This design was run with a modified .lib file in place of the original IHP SG13G2 PDK's. Gate delays, capacitances and power were changed (see the excerpt below), so these are not the results of the original IHP SG13G2. The PDK's .lef, .gds and wire RC files are unchanged.

**src/rtl/text_entry_ctrl.sv**
```systemverilog
// Custom-text entry controller: PS/2 scan codes into a fixed-length buffer,
// then a req/ack commit of the frozen buffer to the letter converter.
module text_entry_ctrl #(
    parameter int         TEXT_LEN_MAX = 20,
    parameter logic [7:0] FILL_CODE    = 8'h29
) (
    input  logic                      clock_27mhz,
    input  logic                      reset,
    input  logic                      edit_en,
    input  logic                      button_enter,
    input  logic [7:0]                scan_code,
    input  logic                      scan_rdy,
    input  logic                      commit_ack,
    output logic [TEXT_LEN_MAX*8-1:0] char_array,
    output logic [5:0]                char_len,
    output logic                      accepting,
    output logic                      commit_req,
    output logic                      text_valid,
    output logic                      overflow,
    output logic [1:0]                state
);

    typedef enum logic [1:0] {
        IDLE   = 2'd0,
        ENTRY  = 2'd1,
        COMMIT = 2'd2,
        DONE   = 2'd3
    } state_t;

    localparam logic [5:0] LEN_MAX    = 6'(TEXT_LEN_MAX);
    localparam logic [7:0] CODE_BKSP  = 8'h66;
    localparam logic [7:0] CODE_ENTER = 8'h5A;

    state_t     cur_state;
    state_t     nxt_state;
    logic [7:0] slot [TEXT_LEN_MAX];
    logic [5:0] len_q;
    logic       do_clear;
    logic       do_write;
    logic       do_back;
    logic       drop;

    function automatic logic printable(input logic [7:0] c);
        case (c)
            8'h1C, 8'h32, 8'h21, 8'h23, 8'h24, 8'h2B, 8'h34,
            8'h33, 8'h43, 8'h3B, 8'h42, 8'h4B, 8'h3A, 8'h31,
            8'h44, 8'h4D, 8'h15, 8'h2D, 8'h1B, 8'h2C, 8'h3C,
            8'h2A, 8'h1D, 8'h22, 8'h35, 8'h1A, 8'h29:
                printable = 1'b1;
            default:
                printable = 1'b0;
        endcase
    endfunction

    always_comb begin
        nxt_state = cur_state;
        do_clear  = 1'b0;
        do_write  = 1'b0;
        do_back   = 1'b0;
        drop      = 1'b0;
        case (cur_state)
            IDLE: begin
                if (edit_en) begin
                    nxt_state = ENTRY;
                    do_clear  = 1'b1;
                end
            end
            ENTRY: begin
                // abort outranks any key or enter seen in the same cycle
                if (!edit_en) begin
                    nxt_state = IDLE;
                    do_clear  = 1'b1;
                end else begin
                    if (scan_rdy) begin
                        if (printable(scan_code)) begin
                            if (len_q < LEN_MAX) do_write = 1'b1;
                            else                 drop     = 1'b1;
                        end else if (scan_code == CODE_BKSP) begin
                            do_back = (len_q != 6'd0);
                        end else if (scan_code == CODE_ENTER) begin
                            nxt_state = COMMIT;
                        end
                    end
                    if (button_enter) nxt_state = COMMIT;
                end
            end
            COMMIT: begin
                if (commit_ack) nxt_state = DONE;
            end
            DONE: begin
                if (!edit_en) nxt_state = IDLE;
            end
            default: nxt_state = IDLE;
        endcase
    end

    always_ff @(posedge clock_27mhz or negedge reset) begin
        if (!reset) begin
            cur_state  <= IDLE;
            accepting  <= 1'b0;
            commit_req <= 1'b0;
            text_valid <= 1'b0;
            overflow   <= 1'b0;
        end else begin
            cur_state  <= nxt_state;
            accepting  <= (nxt_state == ENTRY);
            commit_req <= (nxt_state == COMMIT);
            text_valid <= (nxt_state == DONE);
            overflow   <= drop;
        end
    end

    always_ff @(posedge clock_27mhz or negedge reset) begin
        if (!reset) begin
            len_q <= 6'd0;
            for (int k = 0; k < TEXT_LEN_MAX; k++) slot[k] <= FILL_CODE;
        end else if (do_clear) begin
            len_q <= 6'd0;
            for (int k = 0; k < TEXT_LEN_MAX; k++) slot[k] <= FILL_CODE;
        end else if (do_write) begin
            len_q <= len_q + 6'd1;
            for (int k = 0; k < TEXT_LEN_MAX; k++)
                if (len_q == 6'(k)) slot[k] <= scan_code;
        end else if (do_back) begin
            len_q <= len_q - 6'd1;
            for (int k = 0; k < TEXT_LEN_MAX; k++)
                if (len_q == 6'(k + 1)) slot[k] <= FILL_CODE;
        end
    end

    for (genvar k = 0; k < TEXT_LEN_MAX; k++) begin : g_pack
        assign char_array[8*(TEXT_LEN_MAX-1-k) +: 8] = slot[k];
    end

    assign char_len = len_q;
    assign state    = cur_state;

endmodule

```
**config.mk**
```make
export PLATFORM = ihp-sg13g2
export DESIGN_NAME = text_entry_ctrl
export DESIGN_NICKNAME = d
export VERILOG_FILES = /design/src/rtl/text_entry_ctrl.sv
export SDC_FILE = /design/constraint.sdc
export NUM_CORES = 1
export LEC_CHECK = 0
export ABC_AREA = 1
export BUFFER_PORTS_ARGS = -buffer_cell sg13g2_buf_2
export CAP_MARGIN = 20
export CORE_ASPECT_RATIO = 0.9
export CORE_MARGIN = 17
export CORE_UTILIZATION = 30
export CTS_CLUSTER_DIAMETER = 60
export CTS_CLUSTER_SIZE = 4
export DETAILED_ROUTE_END_ITERATION = 8
export LIB_FILES = /design/modified/sg13g2_stdcell_typ_1p20V_25C.lib
export REMOVE_ABC_BUFFERS = 1
export SLEW_MARGIN = 10
export SYNTH_ARGS = -nofsm -noshare
export SYNTH_HDL_FRONTEND = slang
export SYNTH_SLANG_ARGS = --single-unit
```
**constraint.sdc**
```tcl
create_clock -name clock_27mhz -period 4.7 [get_ports clock_27mhz]
set_clock_uncertainty 0.2 [all_clocks]
set_input_delay 0.94 -clock clock_27mhz [delete_from_list [all_inputs] [get_ports clock_27mhz]]
set_output_delay 0.94 -clock clock_27mhz [all_outputs]
set_load 0.02 [all_outputs]
```
**ihp-sg13g2_excerpts/config.mk**
```make
# From ihp-sg13g2/config.mk (excerpt)
# The design's config.mk overrides what is set with ?=.
export DONT_USE_CELLS += \
sg13g2_lgcp_1 \
sg13g2_sighold \
sg13g2_slgcp_1 \
sg13g2_dfrbp_2
export CORE_MARGIN ?= 17.5
export PLACE_DENSITY ?= 0.65
export MIN_ROUTING_LAYER    ?= Metal2
export MAX_ROUTING_LAYER    ?= Metal5
```
**ihp-sg13g2_excerpts/tech.lef**
```lef
# From ihp-sg13g2/lef/sg13g2_tech.lef (excerpt)
LAYER Metal2
  TYPE ROUTING ;
  DIRECTION VERTICAL ;
  PITCH 0.48 ;
  WIDTH 0.20 ;
END Metal2
LAYER Metal3
  TYPE ROUTING ;
  DIRECTION HORIZONTAL ;
  PITCH 0.42 ;
  WIDTH 0.20 ;
END Metal3
LAYER Metal4
  TYPE ROUTING ;
  DIRECTION VERTICAL ;
  PITCH 0.48 ;
  WIDTH 0.20 ;
END Metal4
LAYER Metal5
  TYPE ROUTING ;
  DIRECTION HORIZONTAL ;
  PITCH 0.42 ;
  WIDTH 0.20 ;
END Metal5
# From ihp-sg13g2/lef/sg13g2_stdcell.lef (excerpt)
SITE CoreSite
  CLASS CORE ;
  SIZE 0.48 BY 3.78 ;
END CoreSite
```
**ihp-sg13g2_excerpts/setRC.tcl**
```tcl
# From ihp-sg13g2/setRC.tcl (excerpt)
# Resistance in kohm and capacitance in pF, per um of wire. Final timing uses extracted values instead.
set_layer_rc -layer Metal2 -resistance 2.53519E-03 -capacitance 1.69121E-04
set_layer_rc -layer Metal3 -resistance 1.54329E-03 -capacitance 1.82832E-04
set_layer_rc -layer Metal4 -resistance 6.31424E-04 -capacitance 1.66454E-04
set_layer_rc -layer Metal5 -resistance 6.84051E-04 -capacitance 8.57431E-05
set_wire_rc -signal -resistance 2.07259E-03 -capacitance 1.73072E-04
set_wire_rc -clock -resistance 2.48603E-03 -capacitance 1.44812E-04
```
**ihp-sg13g2_excerpts/modified/cells.lib**
```liberty
/* Modified .lib (not the original IHP SG13G2 values) */
/* Excerpt of the modified library that the flow read. It holds, for a selection of cell families,
   the type with the most instances after synthesis of run 1. Some cells of the worst setup path
   after synthesis of run 1 are included. Some of that path's arcs have their delay table, with only
   the index points near the path's slews and loads. Of an arc's conditions, only those that set its
   delay on the path are kept. Further tables are examples, with their first few index points only.
   Everything else is left out. */
/* /design/modified/sg13g2_stdcell_typ_1p20V_25C.lib (modified) */
library (sg13g2_stdcell_typ_1p20V_25C) {
  delay_model : table_lookup;
  capacitive_load_unit (1,pf);
  leakage_power_unit : "1pW";
  time_unit : "1ns";
  voltage_unit : "1V";
  input_threshold_pct_fall : 50;
  input_threshold_pct_rise : 50;
  nom_voltage : 1.2;
  output_threshold_pct_fall : 50;
  output_threshold_pct_rise : 50;
  slew_lower_threshold_pct_fall : 20;
  slew_lower_threshold_pct_rise : 20;
  slew_upper_threshold_pct_fall : 80;
  slew_upper_threshold_pct_rise : 80;
  power_lut_template (POWER_7x7ds1) {
    variable_1 : input_transition_time;
    variable_2 : total_output_net_capacitance;
  }
  lu_table_template (TIMING_DELAY_7x7ds1) {
    variable_1 : input_net_transition;
    variable_2 : total_output_net_capacitance;
  }
  power_lut_template (passive_POWER_7x1ds1) {
    variable_1 : input_transition_time;
  }
  cell (sg13g2_a21oi_1) {
    area : 9.072;
    cell_leakage_power : 169.426;
    pin (Y) {
      direction : "output";
      function : "!((A1*A2)+B1)";
      timing () {
        related_pin : "B1";
        timing_sense : negative_unate;
        timing_type : combinational;
        when : "(A1 * !A2)";
        cell_fall (TIMING_DELAY_7x7ds1) {
          index_1 ("0.0186, 0.0966");
          index_2 ("0.001, 0.0234, 0.039");
          values ( \
            "0.0184767, 0.0617131, 0.0905364", \
            "0.0365603, 0.100034, 0.131374" \
          );
        }
      }
      internal_power () {
        related_pin : "B1";
        rise_power (POWER_7x7ds1) {
          index_1 ("0.0186, 0.0966");
          index_2 ("0.001, 0.0234, 0.039");
          values ( \
            "0.00246935, 0.00296204, 0.00291659", \
            "0.0024039, 0.00268801, 0.0027409" \
          );
        }
      }
    }
    pin (A1) {
      direction : "input";
      capacitance : 0.00210974;
      rise_capacitance : 0.00209014;
      fall_capacitance : 0.00212934;
    }
    pin (A2) {
      direction : "input";
      capacitance : 0.00213464;
      rise_capacitance : 0.00216707;
      fall_capacitance : 0.00210221;
    }
    pin (B1) {
      direction : "input";
      capacitance : 0.0020148;
      rise_capacitance : 0.00206416;
      fall_capacitance : 0.00196545;
    }
  }
  cell (sg13g2_a22oi_1) {
    area : 10.8486;
    pin (Y) {
      direction : "output";
      function : "!((A1*A2)+(B1*B2))";
      timing () {
        related_pin : "A1";
        timing_sense : negative_unate;
        timing_type : combinational;
        when : "(A2 * B1)";
        cell_fall (TIMING_DELAY_7x7ds1) {
          index_1 ("0.0186, 0.0966");
          index_2 ("0.001, 0.0234");
          values ( \
            "0.0369257, 0.115926", \
            "0.0631515, 0.150818" \
          );
        }
      }
    }
    pin (A1) {
      direction : "input";
      capacitance : 0.00217253;
      rise_capacitance : 0.0021564;
      fall_capacitance : 0.00218865;
    }
    pin (A2) {
      direction : "input";
      capacitance : 0.00216698;
      rise_capacitance : 0.00220294;
      fall_capacitance : 0.00213103;
    }
    pin (B1) {
      direction : "input";
      capacitance : 0.00212651;
      rise_capacitance : 0.00222253;
      fall_capacitance : 0.00203049;
    }
    pin (B2) {
      direction : "input";
      capacitance : 0.00211077;
      rise_capacitance : 0.00215515;
      fall_capacitance : 0.0020664;
    }
  }
  cell (sg13g2_buf_1) {
    area : 7.2576;
    cell_leakage_power : 210.705;
    pin (X) {
      direction : "output";
      function : "A";
    }
    pin (A) {
      direction : "input";
      capacitance : 0.00183335;
      rise_capacitance : 0.00185711;
      fall_capacitance : 0.00180958;
    }
  }
  cell (sg13g2_buf_4) {
    area : 14.5152;
    pin (X) {
      direction : "output";
      function : "A";
      timing () {
        related_pin : "A";
        timing_sense : positive_unate;
        timing_type : combinational;
        cell_rise (TIMING_DELAY_7x7ds1) {
          index_1 ("0.0186, 0.0966, 0.174");
          index_2 ("0.001, 0.0936");
          values ( \
            "0.0885784, 0.18309", \
            "0.140703, 0.236693", \
            "0.177586, 0.276668" \
          );
        }
      }
    }
    pin (A) {
      direction : "input";
      capacitance : 0.00299874;
      rise_capacitance : 0.00312595;
      fall_capacitance : 0.00287154;
    }
  }
  cell (sg13g2_buf_8) {
    area : 23.5872;
    pin (X) {
      direction : "output";
      function : "A";
      timing () {
        related_pin : "A";
        timing_sense : positive_unate;
        timing_type : combinational;
        cell_rise (TIMING_DELAY_7x7ds1) {
          index_1 ("0.0186, 0.0966");
          index_2 ("0.001, 0.1872");
          values ( \
            "0.069838, 0.160889", \
            "0.117098, 0.209619" \
          );
        }
      }
    }
    pin (A) {
      direction : "input";
      capacitance : 0.00693828;
      rise_capacitance : 0.00705417;
      fall_capacitance : 0.0068224;
    }
  }
  cell (sg13g2_dfrbpq_1) {
    area : 48.9888;
    cell_leakage_power : 1010.82;
    pin (Q) {
      direction : "output";
      function : "IQ";
      timing () {
        related_pin : "CLK";
        timing_sense : non_unate;
        timing_type : rising_edge;
        cell_rise (TIMING_DELAY_7x7ds1) {
          index_1 ("0.0186, 0.0966, 0.174");
          index_2 ("0.001, 0.0234");
          values ( \
            "0.135991, 0.192754", \
            "0.168678, 0.225941", \
            "0.19101, 0.248168" \
          );
        }
      }
    }
    pin (CLK) {
      direction : "input";
      capacitance : 0.00246502;
      rise_capacitance : 0.00264272;
      fall_capacitance : 0.00225769;
      internal_power () {
        rise_power (passive_POWER_7x1ds1) {
          index_1 ("0.0186, 0.0966");
          values ( \
            "0.00706995, 0.00682272" \
          );
        }
      }
    }
    pin (D) {
      direction : "input";
      capacitance : 0.00126346;
      rise_capacitance : 0.00125448;
      fall_capacitance : 0.00127245;
    }
    pin (RESET_B) {
      direction : "input";
      capacitance : 0.00452713;
      rise_capacitance : 0.00453597;
      fall_capacitance : 0.00451976;
    }
    ff (IQ,IQN) {
      clear : "RESET_B'";
      clocked_on : "CLK";
      next_state : "D";
    }
  }
  cell (sg13g2_inv_1) {
    area : 5.4432;
    cell_leakage_power : 121.596;
    pin (Y) {
      direction : "output";
      function : "!(A)";
    }
    pin (A) {
      direction : "input";
      capacitance : 0.00212191;
      rise_capacitance : 0.00216021;
      fall_capacitance : 0.00208363;
    }
  }
  cell (sg13g2_inv_2) {
    area : 7.2576;
    pin (Y) {
      direction : "output";
      function : "!(A)";
      timing () {
        related_pin : "A";
        timing_sense : negative_unate;
        timing_type : combinational;
        cell_rise (TIMING_DELAY_7x7ds1) {
          index_1 ("0.0186, 0.0966");
          index_2 ("0.001, 0.0468");
          values ( \
            "0.0253922, 0.119709", \
            "0.0478022, 0.179937" \
          );
        }
      }
    }
    pin (A) {
      direction : "input";
      capacitance : 0.00419941;
      rise_capacitance : 0.00427454;
      fall_capacitance : 0.00412428;
    }
  }
  cell (sg13g2_nand2_1) {
    area : 7.2576;
    cell_leakage_power : 199.864;
    pin (Y) {
      direction : "output";
      function : "!(A*B)";
      timing () {
        related_pin : "A";
        timing_sense : negative_unate;
        timing_type : combinational;
        cell_rise (TIMING_DELAY_7x7ds1) {
          index_1 ("0.0186, 0.0966, 0.174");
          index_2 ("0.001, 0.0234");
          values ( \
            "0.0302149, 0.115524", \
            "0.0581284, 0.172252", \
            "0.0720585, 0.2172" \
          );
        }
      }
    }
    pin (A) {
      direction : "input";
      capacitance : 0.00253962;
      rise_capacitance : 0.00257632;
      fall_capacitance : 0.00250291;
    }
    pin (B) {
      direction : "input";
      capacitance : 0.00262075;
      rise_capacitance : 0.00272451;
      fall_capacitance : 0.00251698;
    }
  }
  cell (sg13g2_nor2_1) {
    area : 7.2576;
    cell_leakage_power : 195.699;
    pin (Y) {
      direction : "output";
      function : "!(A+B)";
      timing () {
        related_pin : "B";
        timing_sense : negative_unate;
        timing_type : combinational;
        cell_rise (TIMING_DELAY_7x7ds1) {
          index_1 ("0.0186, 0.0966");
          index_2 ("0.001, 0.0234");
          values ( \
            "0.0435958, 0.206497", \
            "0.0717315, 0.249921" \
          );
        }
      }
      internal_power () {
        related_pin : "B";
        rise_power (POWER_7x7ds1) {
          index_1 ("0.0186, 0.0966");
          index_2 ("0.001, 0.0234, 0.039");
          values ( \
            "0.00186792, 0.00221729, 0.00221939", \
            "0.00179816, 0.00200548, 0.00203518" \
          );
        }
      }
    }
    pin (A) {
      direction : "input";
      capacitance : 0.00215888;
      rise_capacitance : 0.00213865;
      fall_capacitance : 0.00217912;
    }
    pin (B) {
      direction : "input";
      capacitance : 0.00207253;
      rise_capacitance : 0.00212487;
      fall_capacitance : 0.00202019;
    }
  }
  cell (sg13g2_o21ai_1) {
    area : 9.072;
    cell_leakage_power : 159.566;
    pin (Y) {
      direction : "output";
      function : "!((A1+A2)*B1)";
      timing () {
        related_pin : "A1";
        timing_sense : negative_unate;
        timing_type : combinational;
        cell_rise (TIMING_DELAY_7x7ds1) {
          index_1 ("0.0186, 0.0966");
          index_2 ("0.001, 0.0234, 0.039");
          values ( \
            "0.0895676, 0.29966, 0.443519", \
            "0.127767, 0.343083, 0.48732" \
          );
        }
      }
    }
    pin (A1) {
      direction : "input";
      capacitance : 0.00337155;
      rise_capacitance : 0.00346418;
      fall_capacitance : 0.00327892;
    }
    pin (A2) {
      direction : "input";
      capacitance : 0.0033406;
      rise_capacitance : 0.00352754;
      fall_capacitance : 0.00315366;
    }
    pin (B1) {
      direction : "input";
      capacitance : 0.00320963;
      rise_capacitance : 0.00329962;
      fall_capacitance : 0.00311964;
    }
  }
  cell (sg13g2_tielo) {
    area : 7.2576;
    cell_leakage_power : 74.6239;
    pin (L_LO) {
      direction : "output";
      function : "0";
    }
  }
}
```
The following results are with the modified .lib, not the original.
Word level (Yosys, flattened, before mapping)
Memories as Yosys holds them, arrays and structs flattened. Cells that the tools add are included.

Bits in read-only memories: 128. Logic and storage cells: 200. Memories kept: 1. Output and inout bits: 172. Bits in registers: 172.

$lt $le $gt $ge: 1. Reduce and logical (&&, ||, !) cells: 44. $add $sub $neg: 2. Equal/unequal tests: 48. Multiplexer cells: 78.

Memory list: (name not given) (depth 128, bits a word 1, read ports 1, clocked after memory_dff 0, write ports 0, line 44) `case (c)`.

Operators with widths (count): $mux 160 (3); $mux 8 (40); $reduce_bool 3->1 (21); $ne 3x2->1 const B (20); $reduce_and 3->1 (20); $eq 6x4->1 const B (8); $eq 6x5->1 const B (5); $eq 6x3->1 const B (4); $mux 1 (21); $mux 2 (9); $mux 6 (3); $eq 8x7->1 const B (2); $eq 6x2->1 const B (2); $eq 2x2->1 const B (4); $pmux 2 s4 (1); $add 6x1->6 const B (1); $eq 6x1->1 const B (1); $logic_not 6->1 (1); $lt 6x5->1 const B (1); $reduce_bool 6->1 (1); $sub 6x1->6 const B (1); $eq 2x1->1 const B (2); $logic_not 2->1 (1); $pmux 1 s2 (1).

Depth between registers and ports, before layout
Gate-level depths: netlist of run 1. An unclocked memory read counts as a cell.

Depth after elaboration: 12. Depth in mapped cells: 16. Depth with buffers taken out: 13.

Least setup slack after synthesis of run 1
Ideal clock, no wire load.

Path type: input port to flip-flop. From: in scan_code[0]. To: reg slot, in the netlist char_array[44]. Data required time: 4395 ps. Library setup time: 105 ps. Setup slack: 2331 ps. Stages: 15. Path buffers: 5. Arrival: 2064 ps. Cell sequence: buf_8 inv_2 nor2_1 a21oi_1 inv_1 a21oi_1 inv_1 nor3_1 buf_4 buf_8 a22oi_1 buf_8 buf_8 nor2_1 a21oi_1.

Word-level cells in the longest chain between the ends: 11.

Ends and longest elaborated chain: from (decl) (line 11) `input logic [7:0] scan_code,`; $mem_v2 128x1; $mux 1 (line 44); $mux 1 (line 74) `if (scan_rdy) begin`; $mux 1 (line 70) `if (!edit_en) begin`; $mux 1 (line 61) `case (cur_state)`; $mux 1 (line 75) `if (printable(scan_code)) begin`; $mux 1 (line 74); $mux 1 (line 70); $mux 1 (line 61); $ne 3x2->1 (no line) (tied with other cells); $reduce_and 3->1 (no line) or $mux 160 (tied branches); to (signal, indexed assignment) (line 123) `if (len_q == 6'(k)) slot[k] <= scan_code;`; to (decl) (line 36) `logic [7:0] slot [TEXT_LEN_MAX];`.

Several ways; a longest one is shown, not always the timed one. The select of a mux whose other input is x is not followed. A chain may end at the register's enable or synchronous reset.

Worst setup path in the final report of run 1
From: in edit_en. To: reg slot, in the netlist char_array[153].

Word-level cells in the longest chain between the ends: 4.

Ends and longest elaborated chain: from (decl) (line 9) `input logic edit_en,`; $mux 1, on equally long branches (line 70, 63); $pmux 1 s2 or $mux 1 (tied branches) (line 61); $ne 3x2->1 (no line) (tied with other cells); $reduce_and 3->1 (no line) or $mux 160 (tied branches).

Several ways; a longest one is shown, not always the timed one.

The excerpt's cells in the synthesized netlist of run 1
Cells by type: a21oi_1 (count 193, area of all instances 1750.9 sq um); nor2_1 (count 158, area of all instances 1146.7 sq um); dfrbpq_1 (count 152, area of all instances 7446.3 sq um); inv_1 (count 106, area of all instances 577.0 sq um); nand2_1 (count 22, area of all instances 159.7 sq um); buf_1 (count 20, area of all instances 145.2 sq um); buf_8 (count 17, area of all instances 401.0 sq um); buf_4 (count 16, area of all instances 232.2 sq um); a22oi_1 (count 16, area of all instances 173.6 sq um); inv_2 (count 2, area of all instances 14.5 sq um); o21ai_1 (count 1, area of all instances 9.1 sq um); tielo (count 1, area of all instances 7.3 sq um); other types (15) (count 92, area of all instances 976.1 sq um); all cells (count 796, area of all instances 13039.5 sq um).

Worst setup path after synthesis of run 1, arc by arc
Ideal clock, no wire load.

Path type: input port to flip-flop. Input arrival: 0.9400 ns.

Arcs: buf_8 (pins A to X, edges fall to fall, input transition 0.0000 ns, fanout 6, output load 0.0172 pF, arc delay 0.0748 ns, arrival at the output 1.0148 ns); inv_2 (pins A to Y, edges fall to rise, input transition 0.0268 ns, fanout 4, output load 0.0097 pF, arc delay 0.0464 ns, arrival at the output 1.0612 ns); nor2_1 (pins B to Y, edges rise to fall, input transition 0.0405 ns, fanout 1, output load 0.0021 pF, arc delay 0.0379 ns, arrival at the output 1.0991 ns); a21oi_1 (pins A2 to Y, edges fall to rise, input transition 0.0232 ns, fanout 1, output load 0.0022 pF, arc delay 0.0526 ns, arrival at the output 1.1517 ns); inv_1 (pins A to Y, edges rise to fall, input transition 0.0378 ns, fanout 1, output load 0.0021 pF, arc delay 0.0394 ns, arrival at the output 1.1911 ns); a21oi_1 (pins A1 to Y, edges fall to rise, input transition 0.0245 ns, fanout 1, output load 0.0022 pF, arc delay 0.0462 ns, arrival at the output 1.2373 ns); inv_1 (pins A to Y, edges rise to fall, input transition 0.0391 ns, fanout 3, output load 0.0085 pF, arc delay 0.0636 ns, arrival at the output 1.3009 ns); nor3_1 (pins B to Y, edges fall to rise, input transition 0.0507 ns, fanout 1, output load 0.0031 pF, arc delay 0.1238 ns, arrival at the output 1.4247 ns); buf_4 (pins A to X, edges rise to rise, input transition 0.1040 ns, fanout 6, output load 0.0375 pF, arc delay 0.1822 ns, arrival at the output 1.6069 ns); buf_8 (pins A to X, edges rise to rise, input transition 0.0705 ns, fanout 10, output load 0.0216 pF, arc delay 0.1114 ns, arrival at the output 1.7183 ns); a22oi_1 (pins A1 to Y, edges rise to fall, input transition 0.0333 ns, fanout 1, output load 0.0068 pF, arc delay 0.0628 ns, arrival at the output 1.7812 ns); buf_8 (pins A to X, edges fall to fall, input transition 0.0568 ns, fanout 5, output load 0.0149 pF, arc delay 0.1077 ns, arrival at the output 1.8889 ns); buf_8 (pins A to X, edges fall to fall, input transition 0.0282 ns, fanout 10, output load 0.0208 pF, arc delay 0.0932 ns, arrival at the output 1.9821 ns); nor2_1 (pins B to Y, edges fall to rise, input transition 0.0296 ns, fanout 1, output load 0.0021 pF, arc delay 0.0554 ns, arrival at the output 2.0375 ns); a21oi_1 (pins B1 to Y, edges rise to fall, input transition 0.0505 ns, fanout 1, output load 0.0013 pF, arc delay 0.0265 ns, arrival at the output 2.0640 ns).

Arrival: 2.0640 ns. Data required time: 4.3949 ns. Setup slack: 2.3309 ns.

The following results are with the modified .lib, not the original.
==> results.sh, run 1 <==
export IMPL_pwr_share_comb=0.342
export IMPL_grt_pass1_wl_mm=46.71
export IMPL_worstSetupPathType="input port to flop"
export IMPL_worstSetupEndpointType="flop"
export IMPL_crit_top_cell="nand2_2"
export IMPL_die_area_um2=58820
export IMPL_antenna_found_initial=0
export IMPL_wire_per_inst_um=30.62
export IMPL_clockBufferDepth=3
export IMPL_dp_hpwl_mm=24.22
export IMPL_clkSinkCount=152
export IMPL_clk_pin_slew_ns=0.03
export IMPL_start_util=0.3084
export IMPL_die_width_um=253.8
export IMPL_first_global_vias=6183
export IMPL_finalSetupTns_ns=0
export IMPL_cts_setup_buffers=0
export IMPL_swShare=0.3418
export IMPL_slew_headroom=0.7570
export IMPL_crit_path_end="char_array[153]"
export IMPL_rows=51
export IMPL_multi_input_area_um2=3903
export IMPL_grt_max_degree=17
export IMPL_worst_setup_path_start_kind="input port"
export IMPL_rr_worst_depth=10
export IMPL_yosysTopAreaCell="dfrbpq_1"
export IMPL_drv_fanout=1
export IMPL_grt_total_usage=0.07025
export IMPL_path_cells="buf_2, nand2_2, nor2_2, nand2_2, nor2_2, nand2_2, nor3_1, nand2_1, buf_1, nor2b_1, a21oi_1"
export IMPL_p_int_mw=3.232
export IMPL_p_leak_nw=2404
export IMPL_root_buffer="buf_8"
export IMPL_yosys_warnings=1
export IMPL_crit_path_max_fanout=7
export IMPL_drc=0
export IMPL_post_cts_resized=0
export IMPL_vias=5950
export IMPL_p_sw_mw=1.680
export IMPL_pwr_density_cell_nw_per_um2=312.7
export IMPL_io_pins=186
export IMPL_cts_buffers=49
export IMPL_cts_tree="built"
export IMPL_r2r_setup_slack_ns=2.12
export IMPL_diodes=0
export IMPL_period_needed_ns=2.968
export IMPL_rsz0062_at_grt="false"
export IMPL_yosys_top_cells_area="dfrbpq_1 57%, a21oi_1 13%, nor2_1 8.8%"
export IMPL_worstPathBufferInverterCount=2
export IMPL_hold_viol=0
export IMPL_clk_latency_ns=0.44
export IMPL_crit_family="simple AND/OR/NAND/NOR gates"
export IMPL_setup_violations_final=0
export IMPL_wl_mm=31.57
export IMPL_port_buffers=165
export IMPL_cp_slowest_cell="nand2_1"
export IMPL_critPathRequiredTime_ns=4.84
export IMPL_yosysTopAreaCellShare=0.5711
export IMPL_seqCellArea_um2=7446
export IMPL_violations="max-fanout violations"
export IMPL_final_nets=1039
export IMPL_cap_violations=0
export IMPL_synth_cells=796
export IMPL_synth_area_um2=13040
export IMPL_area_delta_synth_final_pct=20.52
export IMPL_place_congestion=0.5346
export IMPL_rr_startpoint="state[0]"
export IMPL_crit_arrival_ns=3.11
export IMPL_final_period_utilization=0.6316
export IMPL_ys_seq_area_frac=0.5711
export IMPL_h_tree_depth=5
export IMPL_synthFlopType="dfrbpq_1"
export IMPL_seqPwrFrac=0.385
export IMPL_die_height_um=231.8
export IMPL_synth_avg_cell_area_um2=16.38
export IMPL_core_um2=42290
export IMPL_tightest_slew_ns=0.6094
export IMPL_r2r_end="char_array[153]"
export IMPL_ys_types=27
export IMPL_detail_route_iter0_violations=281
export IMPL_gr_total_overflow=0
export IMPL_n_fill_cell=2705
export IMPL_hold_path_class="flop to flop"
export IMPL_fin_util=0.3716
export IMPL_startpoint="edit_en"
export IMPL_drive_above_1_share=0.2454
export IMPL_maxSlewViolCount=0
export IMPL_ir_drop_v=0.004560
export IMPL_p_clk_frac=0.273
export IMPL_antenna_left=0
export IMPL_holdBufCountCts=0
export IMPL_vias_per_cell=5.771
export IMPL_drtPass1Iterations=4
export IMPL_cp_num_cells=11
export IMPL_ys_ff_latch=152
export IMPL_fmax_ghz=0.3369
export IMPL_slowest_delay_ns=0.65
export IMPL_taps=0
export IMPL_run_status="complete, but fails checks"
==> worst min-delay path: cells and delay by family, from the launching register on <==
| kind | cells | cell delay, ns |
|---|---|---|
| AO/OA/AOI/OAI | 2 | 0.05 |
| flip-flops | 1 | 0.15 |
==> sequential cells by signal (all words and copies together) (netlist names) <==
| signal | flops |
|---|---|
| char_array | 140 |
| char_len | 6 |
| state | 2 |
| accepting | 1 |
| commit_req | 1 |
| overflow | 1 |
| text_valid | 1 |
==> Yosys cell counts, types with 2 or more instances <==
cell        n
a21oi_1   193
nor2_1    158
dfrbpq_1  152
inv_1     106
nand2_1    22
buf_1      20
buf_2      18
buf_8      17
a22oi_1    16
buf_4      16
nor2_2     12
nand2_2    11
nand2b_1   11
nor3_1      9
inv_4       8
nand3_1     8
nor2b_1     4
nor4_1      4
a21oi_2     2
inv_2       2
==> layout by cell type, fill, tap and decap left out <==
| cell type | count |
|---|---|
| inv_4 | 8 |
| buf_1 | 65 |
| buf_16 | 16 |
| nor2_1 | 158 |
| nor3_1 | 9 |
| nor2b_1 | 4 |
| nand2_2 | 11 |
| nor4_2 | 1 |
| nand2_1 | 22 |
| inv_2 | 2 |
| nand4_1 | 1 |
| buf_2 | 166 |
| o21ai_1 | 1 |
| tielo | 20 |
| dfrbpq_1 | 152 |
| nand3_1 | 8 |
| inv_8 | 1 |
| nand2b_1 | 11 |
| buf_8 | 33 |
| inv_1 | 114 |
| nor2_2 | 12 |
| a21oi_2 | 2 |
| a21oi_1 | 193 |
| nor4_1 | 4 |
| a22oi_1 | 16 |
| nor3_2 | 1 |
==> power by group through the flow <==
stage / Sequential (mW) / Combinational [mW] / Clock, mW
2_1_floorplan: 2.04 / 0.751 / 0
3_3_place_gp: 1.91 / 1.66 / 0
3_5_place_dp: 1.90 / 1.71 / 0
4_1_cts: 1.90 / 1.71 / 1.35
5_1_grt: 1.95 / 1.88 / 1.42
6_report: 1.89 / 1.68 / 1.34
==> stage by stage <==
stage / hold slack, ns / worst slack (ns) / power [mW] / instances / instance area, µm²
2_1_floorplan: 0.01171 / 1.277 / 2.794 / 743 / 12190
3_3_place_gp: 0.02107 / 1.352 / 3.573 / 974 / 14170
3_5_place_dp: 0.02166 / 1.223 / 3.614 / 974 / 14170
4_1_cts: 0.02964 / 1.695 / 4.966 / 1031 / 15720
5_1_grt: 0.04188 / 1.409 / 5.250 / 1031 / 15720
6_report: 0.03159 / 1.732 / 4.914 / 1031 / 15720
==> layout make-up <==
type	count	area share
flip-flops and latches	152	0.4738
inverters	117	0.04433
repair buffers	231	0.1258
multi-input cells	454	0.2483
clock buffers	49	0.09571
clock inverters	8	0.002771
tie cells	20	0.009236
==> how the worst min path moves through the flow <==
| stage | slack, ns | cells past startpoint | endpoint | startpoint |
|---|---|---|---|---|
| floorplan | 0.01 | 2 | char_array[0] | char_array[0] |
| detailed placement | 0.02 | 2 | char_array[27] | char_array[27] |
| CTS | 0.03 | 2 | char_array[27] | char_array[27] |
| global route | 0.04 | 2 | char_array[28] | char_array[28] |
| finish | 0.03 | 2 | char_array[6] | char_array[6] |
| global placement | 0.02 | 2 | char_array[27] | char_array[27] |
==> layer usage <==
metal   GRT usage  up-vias  routed length, µm
Metal1          -     3078                  -
Metal5          0        -                  0
Metal3     0.1183       95              14770
Metal4  0.0008077        0                493
Metal2     0.1669     2777              16310
==> kinds of logic (layout without fill, tap and decap cells) <==
kind of cell,count (synthesis),count (layout),share of synthesized area
other cells,1,20,0.0005566
simple gates,242,242,0.1487
buf+inv,189,405,0.1291
flops,152,152,0.5711
compound gates,212,212,0.1505
No activity file was read; power rests on OpenSTA's default activity.
==> run 2: changes to the inputs <==
--- a/config.mk
+++ b/config.mk
@@ -5,7 +5,7 @@
 export SDC_FILE = /design/constraint.sdc
 export NUM_CORES = 1
 export LEC_CHECK = 0
-export ABC_AREA = 1
+export ABC_AREA = 0
 export BUFFER_PORTS_ARGS = -buffer_cell sg13g2_buf_2
 export CAP_MARGIN = 20
 export CORE_ASPECT_RATIO = 0.9
==> constraint.sdc (replaced) <==
create_clock -name clock_27mhz -period 3 [get_ports clock_27mhz]
set_clock_uncertainty 0.2 [all_clocks]
set_input_delay 0.6 -clock clock_27mhz [delete_from_list [all_inputs] [get_ports clock_27mhz]]
set_output_delay 0.6 -clock clock_27mhz [all_outputs]
set_load 0.02 [all_outputs]
The following results are with the modified .lib, not the original.
==> run 2 against run 1 <==
  * The run still ends with max-fanout violations unresolved
  * Clock power increased by 57%
  * Power fell by 3.3%
  * Area after synthesis grew 2.2%
  * Register-to-register slack got worse by 1.4 ns
  * Non-clock buffer count is 18 higher
  * Count of clock-buffer cells in the layout unchanged
  * Combinational power down 51%
  * Critical path type unchanged
  * Highest routed layer unchanged
==> results.sh, run 2 <==
export IMPL_drtPass1Iterations=5
export IMPL_clkSinkCount=152
export IMPL_drv_fanout=1
export IMPL_first_global_vias=5879
export IMPL_violations="max-fanout violations"
export IMPL_area_delta_synth_final_pct=19.60
export IMPL_run_status="complete, but fails checks"
export IMPL_finalSetupTns_ns=0
export IMPL_r2r_end="char_array[0]"
export IMPL_wire_per_inst_um=34.32
export IMPL_cts_tree="built"
export IMPL_p_leak_nw=2498
export IMPL_hold_viol=0
export IMPL_yosysMostFrequentCell="dfrbpq_1"
export IMPL_root_buffer="buf_8"
export IMPL_n_fill_cell=2749
export IMPL_yosysTopAreaCellShare=0.5585
export IMPL_cts_setup_buffers=0
export IMPL_dp_slack_ns=0.2085
export IMPL_hold_path_class="flop to flop"
export IMPL_synth_cells=674
export IMPL_metal4RoutedLength_um=809
export IMPL_multi_input_area_um2=4278
export IMPL_die_width_um=256.2
export IMPL_final_period_utilization=0.7900
export IMPL_post_cts_resized=0
export IMPL_dp_hpwl_mm=24.26
export IMPL_largest_reg_flops=140
export IMPL_worstSetupPathType="input port to flop"
export IMPL_port_buffers=165
export IMPL_yosysTopAreaCell="dfrbpq_1"
export IMPL_detail_route_iter0_violations=268
export IMPL_antenna_left=0
export IMPL_ys_ff_latch=152
export IMPL_grt_total_usage=0.06866
export IMPL_hold_end="char_array[12]"
export IMPL_maxSlewViolCount=0
export IMPL_die_area_um2=59950
export IMPL_core_um2=43590
export IMPL_fmax_ghz=0.4219
export IMPL_ys_types=36
export IMPL_clk_pin_slew_ns=0.03
export IMPL_start_util=0.3059
export IMPL_io_pins=186
export IMPL_wl_metal3_mm=14.82
export IMPL_synth_area_um2=13330
export IMPL_setup_violations_final=0
export IMPL_wl_mm=31.23
export IMPL_drc=0
export IMPL_synthFlopType="dfrbpq_1"
export IMPL_vias=5538
export IMPL_taps=0
export IMPL_slew_headroom=0.7270
export IMPL_metal2_length_mm=15.61
export IMPL_tightest_slew_ns=0.6846
export IMPL_hp_start="char_array[12]"
export IMPL_cap_violations=0
export IMPL_antenna_found_initial=0
export IMPL_rows=52
export IMPL_yosys_top_cells_area="dfrbpq_1 56%, mux2_1 13%, o21ai_1 3.9%"
export IMPL_r2r_setup_slack_ns=0.71
export IMPL_whs_path_depth=2
export IMPL_drive_above_1_share=0.2549
export IMPL_cts_buffers=49
export IMPL_synth_common_cells="152 x dfrbpq_1, 99 x mux2_1, 76 x inv_1"
export IMPL_vias_per_cell=6.086
export IMPL_rr_startpoint="char_len[2]"
export IMPL_cp_slowest_cell="and4_2"
export IMPL_crit_arrival_ns=2.50
export IMPL_layout_setup_ws_ns=0.6300
export IMPL_crit_path_max_fanout=7
export IMPL_slowest_delay_ns=0.36
export IMPL_clk_latency_ns=0.44
export IMPL_final_common_cell="buf_2"
export IMPL_synth_avg_cell_area_um2=19.78
export IMPL_ir_drop_v=0.002221
export IMPL_place_congestion=0.5298
export IMPL_worst_setup_path_start_kind="input port"
export IMPL_diodes=0
export IMPL_rsz0062_at_grt="false"
export IMPL_grt_max_degree=17
export IMPL_pwr_density_cell_nw_per_um2=298.1
export IMPL_gr_total_overflow=0
export IMPL_yosys_warnings=1
export IMPL_grt_pass1_wl_mm=45.81
export IMPL_die_height_um=234.0
export IMPL_holdBufCountCts=0
export IMPL_seqCellArea_um2=7446
export IMPL_h_tree_depth=5
export IMPL_period_needed_ns=2.370
export IMPL_path_cells="buf_2, nand2b_2, nor3_2, and4_2, nand3_1, buf_1, nor2_2, buf_1, mux2_1"
export IMPL_worstSetupEndpointType="flop"
export IMPL_final_cell_mix="165 x buf_2, 152 x dfrbpq_1, 99 x mux2_1, 84 x inv_1, 84 x buf_1"
export IMPL_final_nets=918
export IMPL_crit_top_cell="buf_1"
export IMPL_critPathRequiredTime_ns=3.13
export IMPL_ys_seq_area_frac=0.5585
export IMPL_clockBufferDepth=3
export IMPL_rr_worst_depth=8
[run 2: report_power, final]
part	internal (mW)	switching (mW)
clock	1.46	0.638
combinational	0.336	0.485
sequential	1.81	0.0267
total	3.60	1.15
[run 2: how the worst max path moves through the flow]
stage	slack (ns)	depth (start not counted)	from	end
2_1_floorplan	0.48	5	edit_en	char_array[112]
3_3_place_gp	0.20	9	scan_code[7]	char_array[0]
3_5_place_dp	0.21	9	scan_code[7]	char_array[0]
4_1_cts	0.67	9	scan_code[7]	char_array[0]
5_1_grt	0.40	9	scan_code[5]	char_array[6]
6_report	0.63	9	scan_code[7]	char_array[0]
[run 2: final cells by class]
| type | count | area share |
|---|---|---|
| sequential | 152 | 0.4670 |
| multi-input combinational | 355 | 0.2683 |
| clock buffer | 49 | 0.09433 |
| tie | 20 | 0.009103 |
| timing repair buffer | 249 | 0.1321 |
| clock inverter | 8 | 0.002731 |
| inverter | 77 | 0.02640 |
[run 2: routing by layer]
layer   vias to the layer above  global-route usage  part of all wire
Metal4                        0            0.001731             0.026
Metal2                     2624              0.1599              0.50
Metal3                      109              0.1171              0.47
Metal5                        -                   0                 0
Metal1                     2805                   -                 -
[run 2: worst max-delay path: cells and delay by family]
kind,cells,cell delay [ns]
multiplexers,1,0.26
AND/OR/NAND/NOR,5,1.00
buffers and inverters,3,0.63
[run 2: stage by stage]
| stage | instances | hold slack (ns) | utilization | power, mW | area (µm²) |
|---|---|---|---|---|---|
| 2_1_floorplan | 604 | 0.06392 | - | 2.380 | 12290 |
| 3_3_place_gp | 853 | 0.08090 | 0.3303 | 2.673 | 14400 |
| 3_5_place_dp | 853 | 0.08294 | 0.3303 | 2.677 | 14400 |
| 4_1_cts | 910 | 0.08972 | 0.3658 | 4.777 | 15940 |
| 5_1_grt | 910 | 0.1034 | 0.3658 | 4.946 | 15940 |
| 6_report | 910 | 0.08498 | 0.3658 | 4.753 | 15940 |
[run 2: cells by family after synthesis]
| kind of cell | count (synthesis) | share of synthesized area |
|---|---|---|
| other | 1 | 0.0005444 |
| AND/OR/NAND/NOR | 174 | 0.1249 |
| XOR/XNOR | 1 | 0.001089 |
| flip-flops | 152 | 0.5585 |
| buffers and inverters | 166 | 0.1200 |
| AO/OA/AOI/OAI | 81 | 0.06015 |
| multiplexers | 99 | 0.1347 |
==> run 3: changes to the inputs <==
==> constraint.sdc (replaced) <==
create_clock -name clock_27mhz -period 2 [get_ports clock_27mhz]
set_clock_uncertainty 0.2 [all_clocks]
set_input_delay 0.4 -clock clock_27mhz [delete_from_list [all_inputs] [get_ports clock_27mhz]]
set_output_delay 0.4 -clock clock_27mhz [all_outputs]
set_load 0.02 [all_outputs]
The following results are with the modified .lib, not the original.
==> run 3 against run 2 <==
  * The run still ends with max-fanout violations unresolved
  * Final area is 5.3% higher
  * Hold slack worse by 0.031 ns
  * Critical path depth stayed put
  * Global-route usage is 0.075 points higher
  * Count of clock-buffer cells in the layout stayed put
  * Via count is 4.3% higher
  * Core utilization is 1.9 points higher
  * First-iteration DRC count is 19% higher
  * Non-clock buffer count is 82 higher
  * Worst setup slack worse by 0.55 ns
  * Critical endpoint is now char_array[34]
  * Largest cell class unchanged
==> results.sh, run 3 (synthesis gave the netlist of run 2 again) <==
export IMPL_antenna_left=0
export IMPL_r2r_setup_slack_ns=0.09
export IMPL_vias=5776
export IMPL_ir_drop_v=0.005320
export IMPL_drive_above_1_share=0.2974
export IMPL_rr_startpoint="state[0]"
export IMPL_critPathRequiredTime_ns=2.13
export IMPL_pwr_share_comb=0.183
export IMPL_p_sw_mw=1.730
export IMPL_cap_violations=0
export IMPL_h_tree_depth=5
export IMPL_dp_slack_ns=-0.4187
export IMPL_vias_per_cell=5.823
export IMPL_violations="max-fanout violations"
export IMPL_rr_worst_depth=8
export IMPL_clk_latency_ns=0.44
export IMPL_area_delta_synth_final_pct=25.97
export IMPL_p_int_mw=5.468
export IMPL_p_leak_nw=2447
export IMPL_worstSetupPathType="input port to flop"
export IMPL_cts_tree="built"
export IMPL_diodes=0
export IMPL_p_clk_frac=0.435
export IMPL_taps=0
export IMPL_detail_route_iter0_violations=319
export IMPL_grt_pass1_wl_mm=46.93
export IMPL_drc=0
export IMPL_final_common_cell="buf_2"
export IMPL_die_area_um2=59950
export IMPL_period_needed_ns=1.924
export IMPL_wl_mm=31.71
export IMPL_clkSinkCount=152
export IMPL_die_width_um=256.2
export IMPL_first_global_vias=6268
export IMPL_largest_reg_flops=140
export IMPL_final_cell_mix="208 x buf_2, 151 x dfrbpq_1, 110 x buf_1, 99 x mux2_1, 84 x inv_1"
export IMPL_grt_max_degree=17
export IMPL_seqPwrFrac=0.381
export IMPL_clockBufferDepth=3
export IMPL_crit_arrival_ns=2.06
export IMPL_antenna_found_initial=0
export IMPL_layout_setup_ws_ns=0.07592
export IMPL_die_height_um=234.0
export IMPL_wire_per_inst_um=31.96
export IMPL_gr_total_overflow=0
export IMPL_crit_path_max_fanout=8
export IMPL_worstSetupEndpointType="flop"
export IMPL_slew_headroom=0.8594
export IMPL_dp_hpwl_mm=25.29
export IMPL_finish_instance_area_um2=16790
export IMPL_metal4RoutedLength_um=669
export IMPL_drtPass1Iterations=4
export IMPL_maxSlewViolCount=0
export IMPL_metal2_length_mm=16.13
export IMPL_worst_setup_path_start_kind="input port"
export IMPL_rows=52
export IMPL_start_util=0.3059
export IMPL_hold_viol=0
export IMPL_hold_path_class="input port to async pin"
export IMPL_wl_metal3_mm=14.88
export IMPL_final_nets=1000
export IMPL_tightest_slew_ns=0.3525
export IMPL_run_status="complete, but fails checks"
export IMPL_fin_util=0.3853
export IMPL_io_pins=186
export IMPL_r2r_end="char_array[34]"
export IMPL_final_period_utilization=0.9620
export IMPL_place_congestion=0.5380
export IMPL_core_um2=43590
export IMPL_setup_violations_final=0
export IMPL_swShare=0.2403
export IMPL_fmax_ghz=0.5197
export IMPL_grt_total_usage=0.06941
export IMPL_port_buffers=165
export IMPL_pwr_density_cell_nw_per_um2=428.7
export IMPL_cts_buffers=49
export IMPL_clk_pin_slew_ns=0.03
export IMPL_placed_cell_area_um2=15050
export IMPL_drv_fanout=1
export IMPL_root_buffer="buf_8"
## run 3: cell types whose count changed in the layout (fill, tap and decap cells not counted), sizes merged
cell         change
buf             +80
dlygate4sd3      +2
## run 3: worst max-delay path by stage
stage	from	end	cells past startpoint
global placement	scan_code[5]	char_array[4]	8
floorplan	edit_en	char_array[112]	5
detailed placement	scan_code[7]	char_array[40]	9
global route	state[0]	char_array[158]	9
CTS	state[0]	char_array[69]	7
finish	scan_code[3]	char_array[34]	9
## run 3: area by class of cell
cell class | instances | area [µm²]
Sequential cell | 152 | 7448
Tie cell | 20 | 145.2
Timing Repair Buffer | 331 | 2923
Multi-Input combinational cell | 355 | 4309
Clock inverter | 8 | 43.55
Inverter | 77 | 420.9
Fill cell | 2735 | 26800
Clock buffer | 49 | 1504
## run 3: power groups by stage
| stage | Sequential [mW] | Combinational [mW] | Clock [mW] |
|---|---|---|---|
| 6_report | 2.75 | 1.32 | 3.13 |
| 5_1_grt | 2.75 | 1.44 | 3.31 |
| 4_1_cts | 2.75 | 1.32 | 3.16 |
| 3_5_place_dp | 2.77 | 1.32 | 0 |
| 3_3_place_gp | 2.77 | 1.30 | 0 |
| 2_1_floorplan | 2.82 | 0.753 | 0 |
## run 3: routing by layer
metal,global-route usage,up-vias,part of all wire
Metal5,0,-,0.00082
Metal4,0,2,0.021
Metal3,0.1180,114,0.47
Metal2,0.1640,2684,0.51
Metal1,-,2976,-
## run 3: critical path, stage by stage
cell      delay, ns
buf_2          0.11
nor4_1         0.24
nor3_2         0.10
and4_2         0.20
and2_2         0.20
buf_2          0.14
a221oi_1       0.14
buf_2          0.23
mux2_1         0.30
## run 3: metrics by stage
stage	hold slack (ns)	TNS (ns)	cells	power, mW
floorplan	0.06392	-37.65	604	3.569
global placement	0.08400	-41.76	930	4.072
detailed placement	0.08296	-47.91	930	4.090
CTS	0.009052	0	987	7.225
global route	0.04497	-0.05746	992	7.501
finish	0.05369	0	992	7.200
## run 3: repair_timing
action / in CTS / in global routing
gates resized for setup: 1 / 28
setup endpoints to repair: 1 / 143
hold endpoints to repair: 0 / 2
pin swaps: 0 / 8
hold buffers: 0 / 2
setup buffers: 0 / 5
gates cloned: 0 / 0
